## src/rtl/touch_i2c_pkg.sv

```systemverilog
// Shared types and constants for the touch-panel I2C responder.
package touch_i2c_pkg;

   typedef enum logic [3:0] {
      IDLE, RX_ADDR, ACK_ADDR, RX_PTR, ACK_PTR,
      RX_DATA, ACK_DATA, TX_BYTE, RX_MACK, WAIT_STOP
   } state_t;

   localparam logic [3:0] REG_GESTURE = 4'd0;
   localparam logic [3:0] REG_COUNT   = 4'd1;
   localparam logic [3:0] REG_X1_HI   = 4'd2;
   localparam logic [3:0] REG_X1_LO   = 4'd3;
   localparam logic [3:0] REG_Y1_HI   = 4'd4;
   localparam logic [3:0] REG_Y1_LO   = 4'd5;
   localparam logic [3:0] REG_X2_HI   = 4'd6;
   localparam logic [3:0] REG_X2_LO   = 4'd7;
   localparam logic [3:0] REG_Y2_HI   = 4'd8;
   localparam logic [3:0] REG_Y2_LO   = 4'd9;

   localparam logic [6:0] DEFAULT_DEV_ADDR = 7'h38;

   typedef struct packed {
      logic [7:0]  gesture;
      logic [1:0]  count;
      logic [15:0] x1;
      logic [15:0] y1;
      logic [15:0] x2;
      logic [15:0] y2;
   } frame_t;

   function automatic logic [7:0] reg_byte(input frame_t f, input logic [3:0] idx);
      logic [7:0] b;
      case (idx)
         REG_GESTURE: b = f.gesture;
         REG_COUNT:   b = {6'b0, f.count};
         REG_X1_HI:   b = f.x1[15:8];
         REG_X1_LO:   b = f.x1[7:0];
         REG_Y1_HI:   b = f.y1[15:8];
         REG_Y1_LO:   b = f.y1[7:0];
         REG_X2_HI:   b = f.x2[15:8];
         REG_X2_LO:   b = f.x2[7:0];
         REG_Y2_HI:   b = f.y2[15:8];
         REG_Y2_LO:   b = f.y2[7:0];
         default:     b = 8'h00;
      endcase
      return b;
   endfunction

endpackage

```

## src/rtl/touch_i2c_responder_if.sv

```systemverilog
// I2C pad signals plus the host-side touch frame handshake.
interface touch_i2c_responder_if;
   logic        scl_i;
   logic        sda_i;
   logic        sda_oe;
   logic        int_n;
   logic        touch_valid;
   logic        touch_ready;
   logic [15:0] touch_x1;
   logic [15:0] touch_y1;
   logic [15:0] touch_x2;
   logic [15:0] touch_y2;
   logic [1:0]  touch_count;
   logic [7:0]  touch_gesture;
   logic        busy;

   modport slave (
      input  scl_i, sda_i, touch_valid, touch_x1, touch_y1, touch_x2, touch_y2,
             touch_count, touch_gesture,
      output sda_oe, int_n, touch_ready, busy
   );

   modport master (
      output scl_i, sda_i, touch_valid, touch_x1, touch_y1, touch_x2, touch_y2,
             touch_count, touch_gesture,
      input  sda_oe, int_n, touch_ready, busy
   );
endinterface

```

## src/rtl/i2c_line_filter.sv

```systemverilog
// Two-flop synchroniser and FILTER_LEN-sample glitch filter for one I2C line.
module i2c_line_filter #(
   parameter int unsigned FILTER_LEN = 3
) (
   input  logic clk,
   input  logic reset_n,
   input  logic pad,
   output logic level,
   output logic rise,
   output logic fall
);
   // sh[0] is the metastability flop; sh[FILTER_LEN:1] are the filter window.
   logic [FILTER_LEN:0] sh;

   always_ff @(posedge clk or negedge reset_n) begin
      if (!reset_n) begin
         sh    <= '1;
         level <= 1'b1;
         rise  <= 1'b0;
         fall  <= 1'b0;
      end else begin
         sh   <= {sh[FILTER_LEN-1:0], pad};
         rise <= 1'b0;
         fall <= 1'b0;
         if ((&sh[FILTER_LEN:1]) && !level) begin
            level <= 1'b1;
            rise  <= 1'b1;
         end else if (!(|sh[FILTER_LEN:1]) && level) begin
            level <= 1'b0;
            fall  <= 1'b1;
         end
      end
   end
endmodule

```

## src/rtl/touch_i2c_responder.sv

```systemverilog
// I2C slave serving a latched touch frame: pointer write, then auto-incrementing read.
module touch_i2c_responder
   import touch_i2c_pkg::*;
#(
   parameter logic [6:0]  DEV_ADDR   = DEFAULT_DEV_ADDR,
   parameter int unsigned FILTER_LEN = 3
) (
   input logic                  clk,
   input logic                  reset_n,
   touch_i2c_responder_if.slave bus
);
   logic scl, scl_rise, scl_fall;
   logic sda, sda_rise, sda_fall;

   i2c_line_filter #(.FILTER_LEN(FILTER_LEN)) u_scl_filter (
      .clk(clk), .reset_n(reset_n), .pad(bus.scl_i),
      .level(scl), .rise(scl_rise), .fall(scl_fall)
   );

   i2c_line_filter #(.FILTER_LEN(FILTER_LEN)) u_sda_filter (
      .clk(clk), .reset_n(reset_n), .pad(bus.sda_i),
      .level(sda), .rise(sda_rise), .fall(sda_fall)
   );

   state_t      state, state_next;
   logic [7:0]  rx_sh;
   logic [6:0]  tx_sh;
   logic [3:0]  bit_cnt;
   logic [3:0]  ptr;
   frame_t      frame, shadow;
   logic        mack, sent, int_n_q, busy_q, sda_oe_q;

   logic        start_det, stop_det, byte_done, addr_hit;
   logic [7:0]  tx_cur, tx_next;

   assign start_det = sda_fall & scl;
   assign stop_det  = sda_rise & scl;
   assign byte_done = (bit_cnt == 4'd8);
   assign addr_hit  = (rx_sh[7:1] == DEV_ADDR);
   assign tx_cur    = reg_byte(shadow, ptr);
   assign tx_next   = reg_byte(shadow, ptr + 4'd1);

   assign bus.sda_oe      = sda_oe_q;
   assign bus.int_n       = int_n_q;
   assign bus.touch_ready = int_n_q;
   assign bus.busy        = busy_q;

   always_ff @(posedge clk or negedge reset_n) begin
      if (!reset_n) state <= IDLE;
      else          state <= state_next;
   end

   always_comb begin
      state_next = state;
      if (stop_det) begin
         state_next = IDLE;
      end else if (start_det) begin
         state_next = RX_ADDR;
      end else if (scl_fall) begin
         case (state)
            RX_ADDR:  if (byte_done) state_next = addr_hit ? ACK_ADDR : WAIT_STOP;
            ACK_ADDR: state_next = rx_sh[0] ? TX_BYTE : RX_PTR;
            RX_PTR:   if (byte_done) state_next = ACK_PTR;
            ACK_PTR:  state_next = RX_DATA;
            RX_DATA:  if (byte_done) state_next = ACK_DATA;
            ACK_DATA: state_next = RX_DATA;
            TX_BYTE:  if (byte_done) state_next = RX_MACK;
            RX_MACK:  state_next = mack ? WAIT_STOP : TX_BYTE;
            default:  ;
         endcase
      end
   end

   // SDA is sampled on filtered SCL rise; every sda_oe change lands the cycle after a filtered fall.
   always_ff @(posedge clk or negedge reset_n) begin
      if (!reset_n) begin
         rx_sh    <= '0;
         tx_sh    <= '0;
         bit_cnt  <= '0;
         ptr      <= '0;
         frame    <= '0;
         shadow   <= '0;
         mack     <= 1'b0;
         sent     <= 1'b0;
         int_n_q  <= 1'b1;
         busy_q   <= 1'b0;
         sda_oe_q <= 1'b0;
      end else begin
         if (stop_det) begin
            sda_oe_q <= 1'b0;
            busy_q   <= 1'b0;
            sent     <= 1'b0;
            if (sent) int_n_q <= 1'b1;
         end else if (start_det) begin
            sda_oe_q <= 1'b0;
            bit_cnt  <= '0;
         end else if (scl_rise) begin
            case (state)
               RX_ADDR, RX_PTR, RX_DATA:
                  if (!byte_done) begin
                     rx_sh   <= {rx_sh[6:0], sda};
                     bit_cnt <= bit_cnt + 4'd1;
                  end
               TX_BYTE: if (!byte_done) bit_cnt <= bit_cnt + 4'd1;
               RX_MACK: mack <= sda;
               default: ;
            endcase
         end else if (scl_fall) begin
            case (state)
               RX_ADDR:
                  if (byte_done && addr_hit) begin
                     busy_q   <= 1'b1;
                     sda_oe_q <= 1'b1;
                     shadow   <= frame;
                  end
               ACK_ADDR: begin
                  bit_cnt <= '0;
                  if (rx_sh[0]) begin
                     tx_sh    <= tx_cur[6:0];
                     sda_oe_q <= ~tx_cur[7];
                  end else begin
                     sda_oe_q <= 1'b0;
                  end
               end
               RX_PTR:
                  if (byte_done) begin
                     ptr      <= rx_sh[3:0];
                     sda_oe_q <= 1'b1;
                  end
               RX_DATA: if (byte_done) sda_oe_q <= 1'b1;
               ACK_PTR: begin
                  sda_oe_q <= 1'b0;
                  bit_cnt  <= '0;
               end
               ACK_DATA: begin
                  sda_oe_q <= 1'b0;
                  bit_cnt  <= '0;
                  ptr      <= ptr + 4'd1;
               end
               TX_BYTE:
                  if (byte_done) begin
                     sda_oe_q <= 1'b0;
                     sent     <= 1'b1;
                  end else begin
                     sda_oe_q <= ~tx_sh[6];
                     tx_sh    <= {tx_sh[5:0], 1'b0};
                  end
               RX_MACK:
                  if (!mack) begin
                     ptr      <= ptr + 4'd1;
                     tx_sh    <= tx_next[6:0];
                     sda_oe_q <= ~tx_next[7];
                     bit_cnt  <= '0;
                  end
               default: ;
            endcase
         end

         // Accept after the STOP handling so a same-cycle release cannot swallow a new frame.
         if (bus.touch_valid && int_n_q) begin
            frame.gesture <= bus.touch_gesture;
            frame.count   <= bus.touch_count;
            frame.x1      <= bus.touch_x1;
            frame.y1      <= bus.touch_y1;
            frame.x2      <= bus.touch_x2;
            frame.y2      <= bus.touch_y2;
            int_n_q       <= 1'b0;
         end
      end
   end
endmodule

```

## src/flat_wrapper.sv

```systemverilog
// flat-port wrapper written by rule: the top's interface ports become plain ports
module touch_i2c_responder_flat import touch_i2c_pkg::*;
#(
   parameter logic [6:0]  DEV_ADDR   = DEFAULT_DEV_ADDR,
   parameter int unsigned FILTER_LEN = 3
)
  (clk, reset_n, bus_scl_i, bus_sda_i, bus_touch_valid, bus_touch_x1, bus_touch_y1, bus_touch_x2, bus_touch_y2, bus_touch_count, bus_touch_gesture, bus_sda_oe, bus_int_n, bus_touch_ready, bus_busy);
  touch_i2c_responder_if bus_i ();
  input logic clk;
  input logic reset_n;
  input wire logic [$bits(bus_i.scl_i)-1:0] bus_scl_i;
  input wire logic [$bits(bus_i.sda_i)-1:0] bus_sda_i;
  input wire logic [$bits(bus_i.touch_valid)-1:0] bus_touch_valid;
  input wire logic [$bits(bus_i.touch_x1)-1:0] bus_touch_x1;
  input wire logic [$bits(bus_i.touch_y1)-1:0] bus_touch_y1;
  input wire logic [$bits(bus_i.touch_x2)-1:0] bus_touch_x2;
  input wire logic [$bits(bus_i.touch_y2)-1:0] bus_touch_y2;
  input wire logic [$bits(bus_i.touch_count)-1:0] bus_touch_count;
  input wire logic [$bits(bus_i.touch_gesture)-1:0] bus_touch_gesture;
  output wire logic [$bits(bus_i.sda_oe)-1:0] bus_sda_oe;
  output wire logic [$bits(bus_i.int_n)-1:0] bus_int_n;
  output wire logic [$bits(bus_i.touch_ready)-1:0] bus_touch_ready;
  output wire logic [$bits(bus_i.busy)-1:0] bus_busy;
  assign bus_i.scl_i = bus_scl_i;
  assign bus_i.sda_i = bus_sda_i;
  assign bus_i.touch_valid = bus_touch_valid;
  assign bus_i.touch_x1 = bus_touch_x1;
  assign bus_i.touch_y1 = bus_touch_y1;
  assign bus_i.touch_x2 = bus_touch_x2;
  assign bus_i.touch_y2 = bus_touch_y2;
  assign bus_i.touch_count = bus_touch_count;
  assign bus_i.touch_gesture = bus_touch_gesture;
  assign bus_sda_oe = bus_i.sda_oe;
  assign bus_int_n = bus_i.int_n;
  assign bus_touch_ready = bus_i.touch_ready;
  assign bus_busy = bus_i.busy;
  touch_i2c_responder #(.DEV_ADDR(DEV_ADDR), .FILTER_LEN(FILTER_LEN)) u_core (.clk(clk), .reset_n(reset_n), .bus(bus_i));
endmodule
```

## config.mk

```make
export PLATFORM = asap7
export DESIGN_NAME = touch_i2c_responder_flat
export DESIGN_NICKNAME = d
export VERILOG_FILES = /design/src/rtl/touch_i2c_pkg.sv /design/src/rtl/touch_i2c_responder_if.sv /design/src/rtl/i2c_line_filter.sv /design/src/rtl/touch_i2c_responder.sv /design/src/flat_wrapper.sv
export SDC_FILE = /design/constraint.sdc
export NUM_CORES = 1
export LEC_CHECK = 0
export BUFFER_PORTS_ARGS = -buffer_cell BUFx4_ASAP7_75t_R
export CAP_MARGIN = 25
export CORE_ASPECT_RATIO = 0.8
export CORE_UTILIZATION = 40
export CORNER = TC
export DETAILED_ROUTE_END_ITERATION = 7
export SKIP_LAST_GASP = 1
export SLEW_MARGIN = 10
export SYNTH_ARGS = -nofsm -noshare
export SYNTH_HDL_FRONTEND = slang
export SYNTH_SLANG_ARGS = --single-unit
```

## constraint.sdc

```tcl
# times in ps, capacitances in fF
create_clock -name clk -period 820 [get_ports clk]
set_input_delay 82 -clock clk [delete_from_list [all_inputs] [get_ports clk]]
set_output_delay 82 -clock clk [all_outputs]
set_load 0.5 [all_outputs]
```

Word-level counts from Yosys, hierarchy flattened
Cells that the tools add are included.
Widths: inputs -> output; s select.
{"block": "word_totals", "elab_cells": 194, "regBits": 194}
{"block": "classes", "n_bitwise": 9, "eq_ne": 45, "add_sub_neg": 2, "reduce_logical": 48, "mux": 60}
{"operator": "$pmux 8 s10", "count": 2}
{"operator": "$mux 4", "count": 17}
{"operator": "$eq 4x3->1 const B", "count": 12}
{"operator": "$mux 1", "count": 32}
{"operator": "$pmux 4 s7", "count": 1}
{"operator": "$eq 4x2->1 const B", "count": 6}
{"operator": "$eq 4x4->1 const B", "count": 6}
{"operator": "$ne 4x1->1 const B", "count": 6}
{"operator": "$reduce_and 6->1", "count": 4}
{"operator": "$mux 7", "count": 3}
{"operator": "$pmux 7 s3", "count": 1}
{"operator": "$reduce_bool 2->1", "count": 9}
{"operator": "$reduce_and 5->1", "count": 3}
{"operator": "$eq 4x1->1 const B", "count": 3}
{"operator": "$pmux 4 s3", "count": 1}
{"operator": "$reduce_bool 3->1", "count": 4}
{"operator": "$reduce_or 3->1", "count": 4}
{"operator": "$reduce_bool 9->1", "count": 1}
{"operator": "$add 4x1->4 const B", "count": 2}
{"operator": "$logic_not 4->1", "count": 2}
{"operator": "$ne 4x4->1 const B", "count": 2}
{"operator": "$pmux 4 s2", "count": 1}
{"operator": "$reduce_and 8->1", "count": 1}
{"operator": "$reduce_bool 8->1", "count": 1}
{"operator": "18 further kinds", "count": 40}

Logic depth before layout (Yosys ltp)
{"block": "logic_depth", "depth_word": 10, "depth_mapped": 8}

Modules after synthesis
From an unflattened synthesis, not the netlist that was laid out.
{"block": "hier_totals", "cells_unflattened": 886, "hier_area_um2": 143.905}
{"module": "touch_i2c_responder", "area_per_inst_um2": 136.760, "seq_area_each_um2": 68.234, "cells_each": 848, "n_inst": 1}
{"module": "i2c_line_filter", "area_per_inst_um2": 3.572, "seq_area_each_um2": 2.654, "cells_each": 19, "n_inst": 2}

Worst setup path after synthesis
Ideal clock, no wire load.
{"block": "synth_timing", "kind": "register -> register", "from": "reg u_core.ptr[2]", "to": "reg u_core.tx_sh[2]", "slack_ps": 512.1, "arrival_ps": 279.3, "n_path_buf": 2, "stages_incl_launch_ff": 8, "setup_ps": 28.5, "period_less_slack_ps": 307.9, "path_cell_list": "DFFASRHQNx1 BUFx2 OR4x1 BUFx3 OA222x2 AND3x1 OA22x2 AOI22x1"}
{"block": "synth_via", "elab_chain_cells": 5, "elab_cells_between_ends": 26, "cone_classes": "add/sub (1); eq/ne (18); mux (5); reduce/logical (2)"}
{"element": "start: declaration", "line_no": "touch_i2c_responder.sv:29", "text": "logic [3:0] ptr;"}
{"element": "start signal: assignment", "line_no": "touch_i2c_responder.sv:127", "text": "ptr <= rx_sh[3:0];"}
{"element": "start signal: assignment", "line_no": "touch_i2c_responder.sv:138", "text": "ptr <= ptr + 4'd1;"}
{"element": "start signal: assignment", "line_no": "touch_i2c_responder.sv:150", "text": "ptr <= ptr + 4'd1;"}
{"element": "$add 4x1->4", "line_no": "touch_i2c_responder.sv:41", "text": "assign tx_next = reg_byte(shadow, ptr + 4'd1);"}
{"element": "$eq 4x4->1 (tied with other cells)", "line_no": "touch_i2c_pkg.sv:33", "text": "case (idx)"}
{"element": "$pmux 8 s10", "line_no": "touch_i2c_pkg.sv:33"}
{"element": "$mux 7", "line_no": "touch_i2c_responder.sv:149", "text": "if (!mack) begin"}
{"element": "$pmux 7 s3 *", "line_no": "touch_i2c_responder.sv:109", "text": "case (state)"}
{"element": "end signal: assignment", "line_no": "touch_i2c_responder.sv:119", "text": "tx_sh <= tx_cur[6:0];"}
{"element": "end signal: assignment", "line_no": "touch_i2c_responder.sv:146", "text": "tx_sh <= {tx_sh[5:0], 1'b0};"}
{"element": "end signal: assignment", "line_no": "touch_i2c_responder.sv:151", "text": "tx_sh <= tx_next[6:0];"}
{"element": "end: declaration", "line_no": "touch_i2c_responder.sv:27", "text": "logic [6:0] tx_sh;"}
Every way passes the cells marked *; elsewhere a longest branch is shown, timed or not. The select of a mux whose other input is x is not followed.
A chain may end at the register's enable or synchronous reset.

Final worst setup path
{"block": "layout_timing", "from": "reg u_core.u_scl_filter.level", "to": "reg u_core.shadow[9] (netlist name)"}
{"block": "layout_via", "elab_chain_cells": 3, "elab_cells_between_ends": 5, "cone_classes": "bitwise (4); reduce/logical (1)"}
{"element": "start: declaration", "line_no": "i2c_line_filter.sv:8", "text": "output logic level,"}
{"element": "start signal: assignment", "line_no": "i2c_line_filter.sv:18", "text": "level <= 1'b1;"}
{"element": "start signal: assignment", "line_no": "i2c_line_filter.sv:26", "text": "level <= 1'b1;"}
{"element": "start signal: assignment", "line_no": "i2c_line_filter.sv:29", "text": "level <= 1'b0;"}
{"element": "$and 1x1->1 (on tied branches)", "line_no": "touch_i2c_responder.sv:36, touch_i2c_responder.sv:37"}
{"element": "$not 1->1 (no source line)"}
{"element": "$reduce_and 6->1 (no source line) *"}
{"element": "end signal: assignment", "line_no": "touch_i2c_responder.sv:114", "text": "shadow <= frame;"}
{"element": "end: declaration", "line_no": "touch_i2c_responder.sv:30", "text": "frame_t frame, shadow;"}
Every way passes the cells marked *; elsewhere a longest branch is shown, timed or not.

==> flow_summary.toml <==
[run_status]
status = "finished, final reports clean"

[sta]
max_slew_margin_pct = 6.04
tightest_slew_ps = 301
tns_ps = 0
min_period_ps = 435
finalCritPeriodShare_pct = 53.1
max_freq_mhz = 2300
finalClockSkew_ps = 7.50
finalSetupViolations = 0
finalMaxSlewViolations = 0
hold_violations = 0
rsz0062_at_grt = "false"

[layout]
area.growth.synth_to_final_pct = 16.2
diodes = 0
final_cell_area_sq_um = 164
final_cell_mix = "DFFASRHQNx1 (194), TIEHIx1 (194), AO21x1 (86), AND2x2 (84), AOI21x1 (84)"
final_core_util_pct = 47.5
nFillCells = 1764
nNetsFinal = 1194
drive_above_1_share_pct = 28.8

[global_routing]
gr-total-overflow = 0
grt_pass1_wl_um = 4600
grt_pass1_vias = 8124
grt.m3_usage_pct = 15.0
grt_busiest_layer = "M2"
grtUsageTotal_pct = 8.51
m4_usage_pct = 2.86
grt_start_max_net_pins = 134
grtUsagem2_pct = 22.5

[critical_path]
crit_required_ps = 886
cp_slowest_cell = "DFFASRHQNx1"
crit_type = "reg -> reg"
reg2regPathDepth = 7
path_cells = "AO21x1 -> AND3x1 -> NAND2x1 -> NOR3x1 -> BUFx3 -> AND2x2 -> AOI21x1"
cp-start-kind = "register"
arrival_ps = 502
crit_path_max_fanout = 53
end_kind = "register"
slowest_delay_ps = 87

[placed_design]
gp_congestion = 0.593
numPortBuffers = 82
hpwl_um = 2140
post_dp_cell_area_sq_um = 157

[logic_synthesis]
ys_seq_area_share_pct = 52.1
mappedNetlistArea_sq_um = 141
yosysUniqueCellTypes = 42
ys_warn_count = 1
synthCells = 869
ys_ff_latch = 194
postSynthAreaPerCell_sq_um = 0.162

[clock_tree]
clockRootBuffer = "BUFx4"
htreeDepth = 4
clkSinkCount = 194
cts_setup_buffers = 0
clk_latency_ps = 90
cts_tree = "built"
clk_pin_slew_worst_paths_ps = 21
numCtsBuffers = 17
cts_resized = 0
cts_max_path_buffers = 2

[route]
vias = 9412
drt_iter0_drc = 374
drc = 0
drtPass1Iterations = 4
post_drt_wl_per_cell_um = 2.42
viasPerCell = 7.53
routed_wl_um = 3030
final_antenna_net_count = 0

[floorplan]
coreArea_sq_um = 345
start_util_pct = 40.9
fp.dieH_um = 18.8
ios = 83
die-area_sq_um = 432
die_w_um = 23.0
core.rowCount = 61

[job]
cap_violations = 0

[power_and_ir_drop]
p_leak_nw = 120
ir_worst_vdd_mv = 1.98
cellPowerDensity_mw_per_mm2 = 4770
power_mw = 0.782

[min_path]
hp-class = "in -> reg"
worstHoldPathCells = 2
worst max-delay path: cells and delay by family, from the launching register on:
family	cells	cell delay, ps
flip-flops	1	87
AND/OR/NAND/NOR	4	165
AO/OA/AOI/OAI	2	55
buffers and inverters	1	68
metrics by stage:
step	std cells	hold slack, ps	setup WS [ps]
after CTS	1247	7.46	396
after global routing	1250	6.20	369
after global placement	1213	47.2	406
final	1250	14.8	385
after floorplan	1062	46.6	512
after detailed placement	1213	47.3	403
what timing repair did:
item | in CTS | in global routing
setup endpoints to repair | 0 | 0
hold buffers | 2 | 1
hold endpoints to repair | 2 | 4
state kept, by name (all words and copies together) (netlist names), 4 cells and up:
name                    count
u_core.shadow              74
u_core.u_sda_filter.sh      4
u_core.bit_cnt              4
u_core.state                4
u_core.tx_sh                7
u_core.ptr                  4
u_core.u_scl_filter.sh      4
u_core.rx_sh                8
u_core.frame               74
report_power, final:
part / internal [mW] / total (mW) / leakage (nW) / switching, mW
sequential: 0.287 / 0.350 / 30.3 / 0.0628
combinational: 0.103 / 0.207 / 81.7 / 0.104
clock: 0.100 / 0.225 / 7.66 / 0.125
total: 0.490 / 0.782 / 120 / 0.293
Yosys cell counts:
| master | n | area (sq um) |
|---|---|---|
| OAI22x1 | 3 | 0.437 |
| OA211x2 | 11 | 1.28 |
| OA222x2 | 19 | 3.32 |
| BUFx2 | 40 | 2.92 |
| OR3x2 | 1 | 0.102 |
| INVx1 | 35 | 1.53 |
| DFFASRHQNx1 | 194 | 73.5 |
| AND3x2 | 1 | 0.102 |
| NAND2x1 | 28 | 2.45 |
| OA21x2 | 26 | 2.65 |
| AOI211x1 | 3 | 0.525 |
| AND5x1 | 1 | 0.117 |
| AO22x1 | 3 | 0.394 |
| OR5x1 | 3 | 0.350 |
| BUFx4f | 4 | 0.467 |
| OR3x1 | 20 | 1.75 |
| AND3x1 | 12 | 1.05 |
| NAND2x2 | 2 | 0.292 |
| AO32x1 | 1 | 0.117 |
| NAND3x2 | 2 | 0.583 |
| NOR3x1 | 2 | 0.321 |
| TIEHIx1 | 1 | 0.0437 |
| AO21x1 | 86 | 7.52 |
| AND2x2 | 84 | 7.35 |
| OA22x2 | 33 | 4.81 |
| AOI21x1 | 84 | 9.80 |
| AO221x1 | 3 | 0.437 |
| INVx2 | 2 | 0.117 |
| AO222x2 | 1 | 0.175 |
| NOR2x1 | 83 | 7.26 |
| BUFx3 | 9 | 0.787 |
| OA33x2 | 6 | 0.875 |
| AOI22x1 | 3 | 0.437 |
| NAND3x1 | 1 | 0.160 |
| OR2x2 | 10 | 0.875 |
| AND4x1 | 15 | 1.53 |
| OAI21x1 | 14 | 1.63 |
| BUFx12f | 1 | 0.262 |
| BUFx6f | 4 | 0.583 |
| OA31x2 | 2 | 0.437 |
| OR2x6 | 1 | 0.175 |
| OR4x1 | 15 | 1.53 |
layout make-up:
cell class	instances	area, sq um	area share, %
clock buffer	17	3.37	2.05
clock inverter	15	2.45	1.49
inverter	37	1.65	1.00
multi-input combinational	579	60.9	37.1
sequential	194	73.5	44.8
tap	122	3.56	2.17
tie	194	8.49	5.17
timing repair buffer	92	10.1	6.15
kinds of logic after synthesis:
logic type | Yosys count | synth area share, %
compound gates | 298 | 24.7
other cells | 1 | 0.0310
buf+inv | 95 | 4.72
simple gates | 281 | 18.4
flops | 194 | 52.1
routing by layer:
| layer | wire length [um] | up-vias |
|---|---|---|
| M1 | - | 3371 |
| M2 | 1300 | 5420 |
| M3 | 1370 | 547 |
| M7 | 0 | - |
| M4 | 285 | 74 |
| M5 | 71 | 0 |
| M6 | 0 | 0 |
final timing paths:
| path | to | slack (ps) | startpoint |
|---|---|---|---|
| max | u_core.shadow[9] | 385 | u_core.u_scl_filter.level |
| min | u_core.u_scl_filter.sh[0] | 15 | bus_scl_i |
| max reg2reg | u_core.shadow[9] | 385 | u_core.u_scl_filter.level |
| min reg2reg | u_core.u_sda_filter.sh[1] | 46 | u_core.u_sda_filter.sh[0] |
| max in group asynchronous | u_core.u_sda_filter.level | 656 | reset_n |
| min in group asynchronous | u_core.frame[68] | 15 | reset_n |
Power figures use the tool's default switching activity.
